### src/rtl/uart_cmd_decoder_pkg.sv
// Shared types and defaults for the UART command decoder and its byte sink.
package uart_cmd_pkg;

  localparam int         MAX_PAYLOAD_DEFAULT = 16;
  localparam logic [7:0] SYNC_BYTE_DEFAULT   = 8'hA5;

  // Frame parser states
  typedef enum logic [2:0] {
    IDLE    = 3'd0,
    CMD     = 3'd1,
    LEN     = 3'd2,
    PAYLOAD = 3'd3,
    CSUM    = 3'd4,
    HOLD    = 3'd5
  } parser_state_e;

  // Four-phase req/ack handshake states
  typedef enum logic {
    WAIT_REQ = 1'b0,
    ACK_HIGH = 1'b1
  } ack_state_e;

  // Running frame checksum: plain XOR over CMD, LEN and payload
  function automatic logic [7:0] csum_update(input logic [7:0] csum, input logic [7:0] data);
    return csum ^ data;
  endfunction

endpackage

### src/rtl/uart_cmd_decoder_byte_sink.sv
// uart_byte_sink: consumer side of the uart_rx four-phase byte handshake.
// One strobe per req assertion; a byte is only taken while ready is high.
module uart_byte_sink
  import uart_cmd_pkg::*;
(
  input  logic       clk,
  input  logic       rst,
  input  logic       req,
  input  logic [7:0] data,
  input  logic       ready,
  output logic       ack,
  output logic       strobe,
  output logic [7:0] rx_byte
);

  ack_state_e state_r;
  ack_state_e next_state_s;
  logic       ack_r;
  logic       strobe_s;
  logic [7:0] byte_r;

  // Handshake state register, registered ack and latched byte
  always_ff @(posedge clk or posedge rst) begin
    if (rst) begin
      state_r <= WAIT_REQ;
      ack_r   <= 1'b0;
      byte_r  <= 8'h00;
    end else begin
      state_r <= next_state_s;
      ack_r   <= (next_state_s == ACK_HIGH);
      if (strobe_s) begin
        byte_r <= data;
      end
    end
  end

  // Take a byte when requested and ready; release ack once req drops
  always_comb begin
    next_state_s = state_r;
    strobe_s     = 1'b0;
    case (state_r)
      WAIT_REQ: begin
        if (req && ready) begin
          strobe_s     = 1'b1;
          next_state_s = ACK_HIGH;
        end else begin
          next_state_s = WAIT_REQ;
        end
      end
      ACK_HIGH: begin
        if (!req) begin
          next_state_s = WAIT_REQ;
        end else begin
          next_state_s = ACK_HIGH;
        end
      end
      default: next_state_s = WAIT_REQ;
    endcase
  end

  // Byte is valid on the strobe cycle itself (req holds data stable)
  assign rx_byte = strobe_s ? data : byte_r;
  assign strobe  = strobe_s;
  assign ack     = ack_r;

endmodule

### src/rtl/uart_cmd_decoder.sv
// uart_cmd_decoder: parses SYNC/CMD/LEN/PAYLOAD/CSUM frames from uart_rx and
// holds each validated command until the consumer acknowledges it.
// Optional inter-byte timeout: define UART_CMD_TIMEOUT_EN.
module uart_cmd_decoder
  import uart_cmd_pkg::*;
#(
  parameter int         MAX_PAYLOAD = MAX_PAYLOAD_DEFAULT,
  parameter logic [7:0] SYNC_BYTE   = SYNC_BYTE_DEFAULT
`ifdef UART_CMD_TIMEOUT_EN
  ,parameter int        TIMEOUT_CYCLES = 2100000
`endif
)(
  input  logic                               clk210_p,
  input  logic                               reset_p,
  input  logic [7:0]                         received_data_p,
  input  logic                               received_data_read_req_p,
  output logic                               received_data_ack_p,
  output logic                               cmd_valid_p,
  input  logic                               cmd_ack_p,
  output logic [7:0]                         cmd_p,
  output logic [$clog2(MAX_PAYLOAD+1)-1:0]   cmd_len_p,
  input  logic [$clog2(MAX_PAYLOAD)-1:0]     payload_rd_addr_p,
  output logic [7:0]                         payload_rd_data_p,
  output logic                               checksum_err_p,
  output logic                               len_err_p
`ifdef UART_CMD_TIMEOUT_EN
  ,output logic                              timeout_err_p
`endif
);

  localparam int         LW        = $clog2(MAX_PAYLOAD + 1);
  localparam int         AW        = $clog2(MAX_PAYLOAD);
  localparam logic [7:0] MAX_LEN_B = 8'(MAX_PAYLOAD);

  parser_state_e state_r, parse_next_s, next_state_s;
  logic          strobe_s;
  logic [7:0]    rx_byte_s;
  logic [7:0]    cmd_r, csum_r, rd_data_r;
  logic [LW-1:0] len_r;
  logic [AW-1:0] idx_r;
  logic          cmd_valid_r, csum_err_r, len_err_r;
  logic          csum_err_s, len_err_s, last_byte_s;
  logic [7:0]    ram_r [MAX_PAYLOAD];

  // No new byte is accepted while a command is held
  uart_byte_sink u_sink (
    .clk     (clk210_p),
    .rst     (reset_p),
    .req     (received_data_read_req_p),
    .data    (received_data_p),
    .ready   (state_r != HOLD),
    .ack     (received_data_ack_p),
    .strobe  (strobe_s),
    .rx_byte (rx_byte_s)
  );

  assign last_byte_s = (LW'(idx_r) == (len_r - LW'(1'b1)));

  // Frame parser next-state and error pulse decisions
  always_comb begin
    parse_next_s = state_r;
    csum_err_s   = 1'b0;
    len_err_s    = 1'b0;
    case (state_r)
      IDLE: begin
        if (strobe_s && (rx_byte_s == SYNC_BYTE)) begin
          parse_next_s = CMD;
        end else begin
          parse_next_s = IDLE;
        end
      end
      CMD: begin
        if (strobe_s) begin
          parse_next_s = LEN;
        end else begin
          parse_next_s = CMD;
        end
      end
      LEN: begin
        if (strobe_s) begin
          if (rx_byte_s > MAX_LEN_B) begin
            len_err_s    = 1'b1;
            parse_next_s = IDLE;
          end else if (rx_byte_s == 8'h00) begin
            parse_next_s = CSUM;
          end else begin
            parse_next_s = PAYLOAD;
          end
        end else begin
          parse_next_s = LEN;
        end
      end
      PAYLOAD: begin
        if (strobe_s && last_byte_s) begin
          parse_next_s = CSUM;
        end else begin
          parse_next_s = PAYLOAD;
        end
      end
      CSUM: begin
        if (strobe_s) begin
          if (rx_byte_s == csum_r) begin
            parse_next_s = HOLD;
          end else begin
            csum_err_s   = 1'b1;
            parse_next_s = IDLE;
          end
        end else begin
          parse_next_s = CSUM;
        end
      end
      HOLD: begin
        if (cmd_ack_p) begin
          parse_next_s = IDLE;
        end else begin
          parse_next_s = HOLD;
        end
      end
      default: parse_next_s = IDLE;
    endcase
  end

`ifdef UART_CMD_TIMEOUT_EN
  localparam int TW = (TIMEOUT_CYCLES > 1) ? $clog2(TIMEOUT_CYCLES) : 1;
  logic [TW-1:0] tmo_cnt_r;
  logic          tmo_active_s, tmo_hit_s, timeout_err_r;

  assign tmo_active_s = (state_r == CMD) || (state_r == LEN) ||
                        (state_r == PAYLOAD) || (state_r == CSUM);
  // A byte arriving on the expiry cycle wins over the timeout
  assign tmo_hit_s    = tmo_active_s && !strobe_s && (tmo_cnt_r == TW'(TIMEOUT_CYCLES - 1));
  assign next_state_s = tmo_hit_s ? IDLE : parse_next_s;

  // Inter-byte timer: runs mid-frame, cleared by every byte and outside frames
  always_ff @(posedge clk210_p or posedge reset_p) begin
    if (reset_p) begin
      tmo_cnt_r     <= {TW{1'b0}};
      timeout_err_r <= 1'b0;
    end else begin
      timeout_err_r <= tmo_hit_s;
      if (!tmo_active_s || strobe_s || tmo_hit_s) begin
        tmo_cnt_r <= {TW{1'b0}};
      end else begin
        tmo_cnt_r <= tmo_cnt_r + TW'(1'b1);
      end
    end
  end

  assign timeout_err_p = timeout_err_r;
`else
  assign next_state_s = parse_next_s;
`endif

  // Parser state, command fields, checksum and status outputs
  always_ff @(posedge clk210_p or posedge reset_p) begin
    if (reset_p) begin
      state_r     <= IDLE;
      cmd_r       <= 8'h00;
      len_r       <= {LW{1'b0}};
      idx_r       <= {AW{1'b0}};
      csum_r      <= 8'h00;
      cmd_valid_r <= 1'b0;
      csum_err_r  <= 1'b0;
      len_err_r   <= 1'b0;
    end else begin
      state_r     <= next_state_s;
      cmd_valid_r <= (next_state_s == HOLD);
      csum_err_r  <= csum_err_s;
      len_err_r   <= len_err_s;
      if (strobe_s) begin
        case (state_r)
          IDLE: csum_r <= 8'h00;
          CMD: begin
            cmd_r  <= rx_byte_s;
            csum_r <= csum_update(csum_r, rx_byte_s);
          end
          LEN: begin
            len_r  <= rx_byte_s[LW-1:0];
            idx_r  <= {AW{1'b0}};
            csum_r <= csum_update(csum_r, rx_byte_s);
          end
          PAYLOAD: begin
            idx_r  <= idx_r + AW'(1'b1);
            csum_r <= csum_update(csum_r, rx_byte_s);
          end
          default: csum_r <= csum_r;
        endcase
      end
    end
  end

  // Payload buffer write; contents are don't-care after reset
  always_ff @(posedge clk210_p) begin
    if (strobe_s && (state_r == PAYLOAD)) begin
      ram_r[idx_r] <= rx_byte_s;
    end
  end

  // Registered payload read port, one cycle latency
  always_ff @(posedge clk210_p or posedge reset_p) begin
    if (reset_p) begin
      rd_data_r <= 8'h00;
    end else begin
      rd_data_r <= ram_r[payload_rd_addr_p];
    end
  end

  assign cmd_valid_p       = cmd_valid_r;
  assign cmd_p             = cmd_r;
  assign cmd_len_p         = len_r;
  assign payload_rd_data_p = rd_data_r;
  assign checksum_err_p    = csum_err_r;
  assign len_err_p         = len_err_r;

endmodule
### config.mk
export PLATFORM = asap7
export DESIGN_NAME = uart_cmd_decoder
export DESIGN_NICKNAME = d
export VERILOG_FILES = /design/src/rtl/uart_cmd_decoder_pkg.sv /design/src/rtl/uart_cmd_decoder_byte_sink.sv /design/src/rtl/uart_cmd_decoder.sv
export SDC_FILE = /design/constraint.sdc
export NUM_CORES = 1
export LEC_CHECK = 0
export ABC_AREA = 1
export BUFFER_PORTS_ARGS = -buffer_cell BUFx4_ASAP7_75t_R
export CAP_MARGIN = 15
export CORE_ASPECT_RATIO = 1.2
export CORE_MARGIN = 3
export CORE_UTILIZATION = 55
export CORNER = TC
export CTS_CLUSTER_DIAMETER = 50
export CTS_CLUSTER_SIZE = 30
export DETAILED_ROUTE_END_ITERATION = 6
export PLACE_DENSITY = 0.75
export SETUP_SLACK_MARGIN = 40.0
export SLEW_MARGIN = 25
export SYNTH_ARGS = -nofsm -noshare
export SYNTH_HDL_FRONTEND = slang
export SYNTH_SLANG_ARGS = --single-unit
export TNS_END_PERCENT = 50
### constraint.sdc
# times in ps, capacitances in fF
create_clock -name clk210_p -period 360 [get_ports clk210_p]
set_input_delay 36 -clock clk210_p [delete_from_list [all_inputs] [get_ports clk210_p]]
set_output_delay 36 -clock clk210_p [all_outputs]
set_load 3 [all_outputs]
==> flow_metrics.tcl, run 1 <==
set metrics [dict create \
    hp-class "in2async" \
    worstMarginPinSlew_ps 158.4 \
    yosys-top-cells-area "DFFHQNx1, AO21x1, DFFASRHQNx1" \
    start_util_pct 56.92 \
    synth_area_sq_um 127.5 \
    layout-drive-gt1-share_pct 19.85 \
    port_buffers 40 \
    post-route-period-util_pct 91.08 \
    tritoncts "built" \
    total_power_mw 1.310 \
    crit_type "reg2reg" \
    cts_max_level 4 \
    wl_m4_um 242 \
    firstDrtPassIters 4 \
    hold_violations 0 \
    fin_setup_tns_ps 0 \
    power_per_cell_area_mw_per_mm2 9064 \
    cts_buffers 17 \
    dr_wl_m3_mm 1.383 \
    dp_hpwl_mm 1.706 \
    timing.slew.headroom_pct 50.51 \
    power.leakage_nw 125.1 \
    grt_pass1_wl_mm 3.972 \
    cap_violations 0 \
    routed.top_layer "M5" \
    die_width_um 19.90 \
    cp_num_buf_inv 3 \
    synth_seq_cells 176 \
    cp-startpoint "u_sink.state_r" \
    routedWlPerCell_um 2.177 \
    track_usage_pct 6.813 \
    worst_setup_path_start_kind "flip-flop" \
    antenna_cells 0 \
    synthCells 955 \
    setup_violations 0 \
    clk_pin_slew_worst_paths_ps 18 \
    status "finished, final reports clean" \
    clock_skew_ps 5.942 \
    rr_worst_depth 13 \
    path_max_fanout 7 \
    cp_slowest_cell "DFFASRHQNx1" \
    r2r-start "u_sink.state_r" \
    area_growth_pct 13.39 \
    rrSetupSlack_ps 32 \
    rr_endpoint "checksum_err_p" \
    cts_root_buf "BUFx4" \
    synth_top_area_cell "DFFHQNx1" \
    max_stage_delay_ps 68 \
    final_antenna_net_count 0 \
    fmax_mhz 3050 \
    via_per_inst 7.052 \
    grt_max_degree 65 \
    first_iter_violations 193 \
    path_delay_family "simple AND/OR/NAND/NOR gates" \
    ys_seq_area_share_pct 43.55 \
    clk_latency_ps 85 \
    nFillCells 1149 \
    ir_worst_vdd_v 0.003822 \
    routed_wl_mm 2.619 \
    maxSlewViolCount 0 \
    yosys_warnings 1 \
    rsz0062_at_grt "yes" \
    required_ps 426 \
    die_y_um 22.68 \
    grt_pass1_vias 7757 \
    syn_avg_cell_area_sq_um 0.1335 \
    dieArea_sq_um 451.2 \
    gr-total-overflow 0 \
    gp_congestion 0.5720 \
    cp.arrival_ps 394 \
    row_count 60 \
    min_period_ps 327.9 \
    layout.nets 1086 \
    ioPinCount 41 \
    cp_common_cell "NOR2x2" \
    synth_cell_types 34 \
    vias 8484 \
    core_sq_um 223.9 \
    cts_sinks 176 \
    route.detailed.drc 0 \
    m2_length_um 946 \
    end_kind "flip-flop" \
    clock_path_buffers 2 \
    crit_path_cell_trace "NAND2x2 -> BUFx6f -> INVx6 -> OAI21x1 -> BUFx3 -> NOR2x2 -> OAI21x1 -> NAND2x1 -> NOR2x1 -> NAND2x1 -> NOR2x2 -> NOR2x2 -> AND2x4" \
    synth_top_area_share_pct 29.28 \
]
[cell usage after synthesis]
master,instances
BUFx12f,9
NOR2x2,19
BUFx6f,1
OAI21x1,23
AOI21x1,60
BUFx4f,5
INVx6,1
INVx4,1
NAND2x2,3
OR3x4,2
AND2x4,2
AND2x2,7
OR3x1,28
BUFx2,31
DFFHQNx1,128
INVx1,67
BUFx3,12
AND3x4,1
TIEHIx1,1
OA21x2,2
AO21x1,212
DFFASRHQNx1,48
NOR3x1,2
NAND3x1,3
INVx3,2
INVx2,3
AO21x2,16
AO22x1,8
XOR2x2,3
NAND2x1,30
NOR2x1,205
AND3x1,10
AOI22x1,1
AO32x1,9
[how the worst max path moves through the flow]
stage,endpoint,depth (start not counted)
after CTS,checksum_err_p,12
after detailed placement,state_r[0],11
final,checksum_err_p,13
after floorplan,checksum_err_p,12
after global placement,checksum_err_p,12
after global routing,checksum_err_p,13
[placed cells by master (no fill, tap or decap), types with 4 or more instances in the layout]
| master | netlist | layout |
|---|---|---|
| DFFHQNx1 | 128 | 128 |
| BUFx10 | 0 | 19 |
| NOR2x1 | 205 | 195 |
| NAND2x1 | 30 | 29 |
| OAI21x1 | 23 | 23 |
| BUFx3 | 12 | 37 |
| AOI21x1 | 60 | 60 |
| NAND2x2 | 3 | 4 |
| AO21x2 | 16 | 16 |
| INVx6 | 1 | 4 |
| AND3x1 | 10 | 9 |
| DFFASRHQNx1 | 48 | 48 |
| INVx3 | 2 | 6 |
| AO21x1 | 212 | 212 |
| BUFx6f | 1 | 15 |
| INVx1 | 67 | 65 |
| AO22x1 | 8 | 8 |
| OR3x1 | 28 | 28 |
| AO32x1 | 9 | 9 |
| NOR2x2 | 19 | 33 |
| INVx2 | 3 | 4 |
| BUFx4 | 0 | 41 |
| BUFx2 | 31 | 7 |
| AND2x2 | 7 | 7 |
| TIEHIx1 | 1 | 48 |
[logic make-up (layout without fill, tap and decap cells)]
| group | after synthesis | count (layout) | synth area share (%) |
|---|---|---|---|
| AND/OR/NAND/NOR | 312 | 316 | 22.96 |
| XOR/XNOR | 3 | 3 | 0.3774 |
| AO/OA/AOI/OAI | 331 | 331 | 25.35 |
| flip-flops | 176 | 176 | 43.55 |
| buffers and inverters | 132 | 209 | 7.732 |
| other | 1 | 48 | 0.03431 |
[per-stage QoR]
| stage | instances | area [sq um] | hold slack [ps] | utilization, % | setup slack, ps |
|---|---|---|---|---|---|
| floorplan | 1002 | 129.5 | 43.17 | - | 40.35 |
| global placement | 1132 | 133.5 | 70.38 | 59.63 | 19.73 |
| detailed placement | 1132 | 133.5 | 70.60 | 59.63 | 14.18 |
| CTS | 1185 | 141.6 | 2.283 | 63.22 | 31.91 |
| global route | 1203 | 144.5 | 2.284 | 64.54 | 23.48 |
| finish | 1203 | 144.5 | 5.448 | 64.54 | 32.13 |
[state kept, by name (all words and copies together) (netlist names)]
name / cells
checksum_err_p: 1
cmd_len_p: 5
cmd_p: 8
cmd_valid_p: 1
csum_r: 8
idx_r: 4
len_err_p: 1
payload_rd_data_p: 8
ram_r: 128
state_r: 3
u_sink.byte_r: 8
u_sink.state_r: 1
[repair_timing]
action | in CTS | in global routing
cloned | 1 | 6
setup buffers | 16 | 8
pin swaps | 5 | 12
setup endpoints to repair | 78 | 97
hold endpoints to repair | 6 | 15
resized for setup | 3 | 20
hold buffers | 4 | 2
[final cells by class]
cell class	count	area [sq um]	share of cell area, %
Multi-Input combinational cell	650	63.29	43.79
Sequential cell	176	55.52	38.41
Timing Repair Buffer	103	11.08	7.666
Clock buffer	21	3.791	2.623
Inverter	74	3.499	2.421
Tap cell	120	3.499	2.421
Tie cell	48	2.100	1.452
Clock inverter	11	1.764	1.220
[worst reg2reg max path, stage delays in order (launching register included)]
cell,delay [ps]
DFFASRHQNx1,68
NAND2x2,14
BUFx6f,20
INVx6,7
OAI21x1,27
BUFx3,38
NOR2x2,15
OAI21x1,12
NAND2x1,16
NOR2x1,15
NAND2x1,21
NOR2x2,21
NOR2x2,16
AND2x4,20
[layer usage]
layer	vias up	global-route usage, %
M1	3333	-
M2	4657	15.05
M3	450	14.72
M4	44	1.666
M5	0	1.340
M6	0	0
M7	-	0
[power by group]
part           switching, mW  internal, mW  total (mW)
clock                  0.238         0.233       0.471
sequential            0.0169         0.568       0.585
combinational          0.156        0.0979       0.254
Power figures use the tool's default switching activity.
==> inputs of run 2 (changes only) <==
==> constraint.sdc (replaced) <==
# times in ps, capacitances in fF
create_clock -name clk210_p -period 360 [get_ports clk210_p]
set_input_delay 108 -clock clk210_p [delete_from_list [all_inputs] [get_ports clk210_p]]
set_output_delay 108 -clock clk210_p [all_outputs]
set_load 2 [all_outputs]
==> flow_metrics.tcl, run 2 (synthesis gave the netlist of run 1 again) <==
set metrics [dict create \
    dp_hpwl_mm 1.728 \
    grt_max_degree 49 \
    regMostFlops "ram_r" \
    ir_worst_vdd_v 0.003661 \
    die_y_um 22.68 \
    port_buffers 40 \
    gp_congestion 0.5496 \
    clock_path_buffers 2 \
    antenna_cells 0 \
    vias 8356 \
    power_per_cell_area_mw_per_mm2 9113 \
    cap_violations 0 \
    final_cell_mix "AO21x1, NOR2x1, DFFHQNx1" \
    status "finished, final reports clean" \
    min_period_ps 330.8 \
    final_cells 1213 \
    wl_m4_um 182 \
    first_iter_violations 124 \
    cts_buffers 17 \
    die_width_um 19.90 \
    post-route-period-util_pct 91.89 \
    routed_wl_mm 2.534 \
    m2_length_um 946 \
    maxSlewViolCount 0 \
    timing.slew.headroom_pct 71.13 \
    start_util_pct 56.92 \
    required_ps 439 \
    nFillCells 1155 \
    final_antenna_net_count 0 \
    mostFrequentLayoutCell "AO21x1" \
    clock_skew_ps 6.731 \
    via_per_inst 6.889 \
    path_max_fanout 10 \
    power.leakage_nw 128.8 \
    tritoncts "built" \
    ioPinCount 41 \
    cts_max_level 4 \
    layout.nets 1096 \
    row_count 60 \
    seq_area_sq_um 55.52 \
    crit_type "reg2reg" \
    core_sq_um 223.9 \
    area_growth_pct 14.25 \
    cts_root_buf "BUFx4" \
    firstDrtPassIters 3 \
    route.detailed.drc 0 \
    rrSetupSlack_ps 29 \
    grt_pass1_wl_mm 3.926 \
    dieArea_sq_um 451.2 \
    fmax_mhz 3023 \
    dr_wl_m3_mm 1.362 \
    utilization_pct 65.03 \
    track_usage_pct 6.713 \
    worst_setup_path_start_kind "flip-flop" \
    routedWlPerCell_um 2.089 \
    cp.arrival_ps 410 \
    gr-total-overflow 0 \
    worstMarginPinSlew_ps 92.39 \
    clk_latency_ps 87 \
    setup_violations 0 \
    clk_pin_slew_worst_paths_ps 17 \
    hp-class "in2reg" \
    grt_pass1_vias 7669 \
    hold_violations 0 \
    end_kind "flip-flop" \
    placed_cells 1168 \
    cts_sinks 176 \
    layout-drive-gt1-share_pct 20.59 \
    rsz0062_at_grt "yes" \
    largest_register_ffs 128 \
    multi_input_area_sq_um 62.69 \
]
[run 2: where the power goes]
group          leakage [nW]  internal, mW  switching (mW)
Sequential             35.5         0.568          0.0152
Clock                  7.70         0.259           0.237
Combinational          85.6         0.100           0.149
[run 2: per-stage QoR]
stage / hold slack [ps] / setup slack (ps) / total power, mW / setup TNS (ps) / area, sq um
2_1_floorplan: 69.08 / 15.83 / 0.7878 / 0 / 130.1
3_3_place_gp: 69.33 / -16.07 / 0.8462 / -162.5 / 138.2
3_5_place_dp: 69.72 / -18.49 / 0.8470 / -202.2 / 138.2
4_1_cts: 50.23 / 29.09 / 1.334 / 0 / 145.2
5_1_grt: 47.60 / 18.43 / 1.361 / 0 / 145.6
6_report: 52.69 / 29.18 / 1.327 / 0 / 145.6
[run 2: final timing paths]
check                      depth (start not counted)                      from          endpoint
hold / removal                                     2  received_data_read_req_p    u_sink.state_r
setup / recovery                                  10                state_r[0]       ram_r[2][3]
min in group asynchronous                          3                   reset_p          cmd_p[4]
hold reg to reg                                    2              ram_r[12][1]      ram_r[12][1]
max in group asynchronous                          3                   reset_p  u_sink.byte_r[7]
setup reg to reg                                  10                state_r[0]       ram_r[2][3]
[run 2: cell type report]
type / instances / area share [%]
inverter: 74 / 2.403
tap: 120 / 2.403
tie: 48 / 1.442
timing repair buffer: 117 / 8.770
clock buffer: 21 / 2.853
sequential: 176 / 38.12
clock inverter: 11 / 0.9611
multi-input combinational: 646 / 43.05
[run 2: per-layer routing]
metal  global-route usage, %  up-vias  share of wire, %
M7                         0        -                 0
M6                         0        0                 0
M5                     1.261        0               1.7
M4                     1.579       47               7.2
M3                     14.81      339                54
M2                     14.57     4621                37
M1                         -     3349                 -
[run 2: timing repair]
item                                    in CTS  in global routing
cloned                                       0                  3
setup buffers                                9                  1
pin swaps                                    7                  8
hold buffers                                 0                  0
gates resized for setup                      9                  4
endpoints found under the setup margin      62                116
[run 2: worst max-delay path, stage by stage, from the launching register on]
cell and delay, ps:
DFFASRHQNx1 76, INVx3 18, BUFx3 25, AND3x4 28
AND2x4 25, INVx3 8, OR3x4 56, NOR2x2 22
BUFx6f 28, NOR2x1 11, AO21x1 23
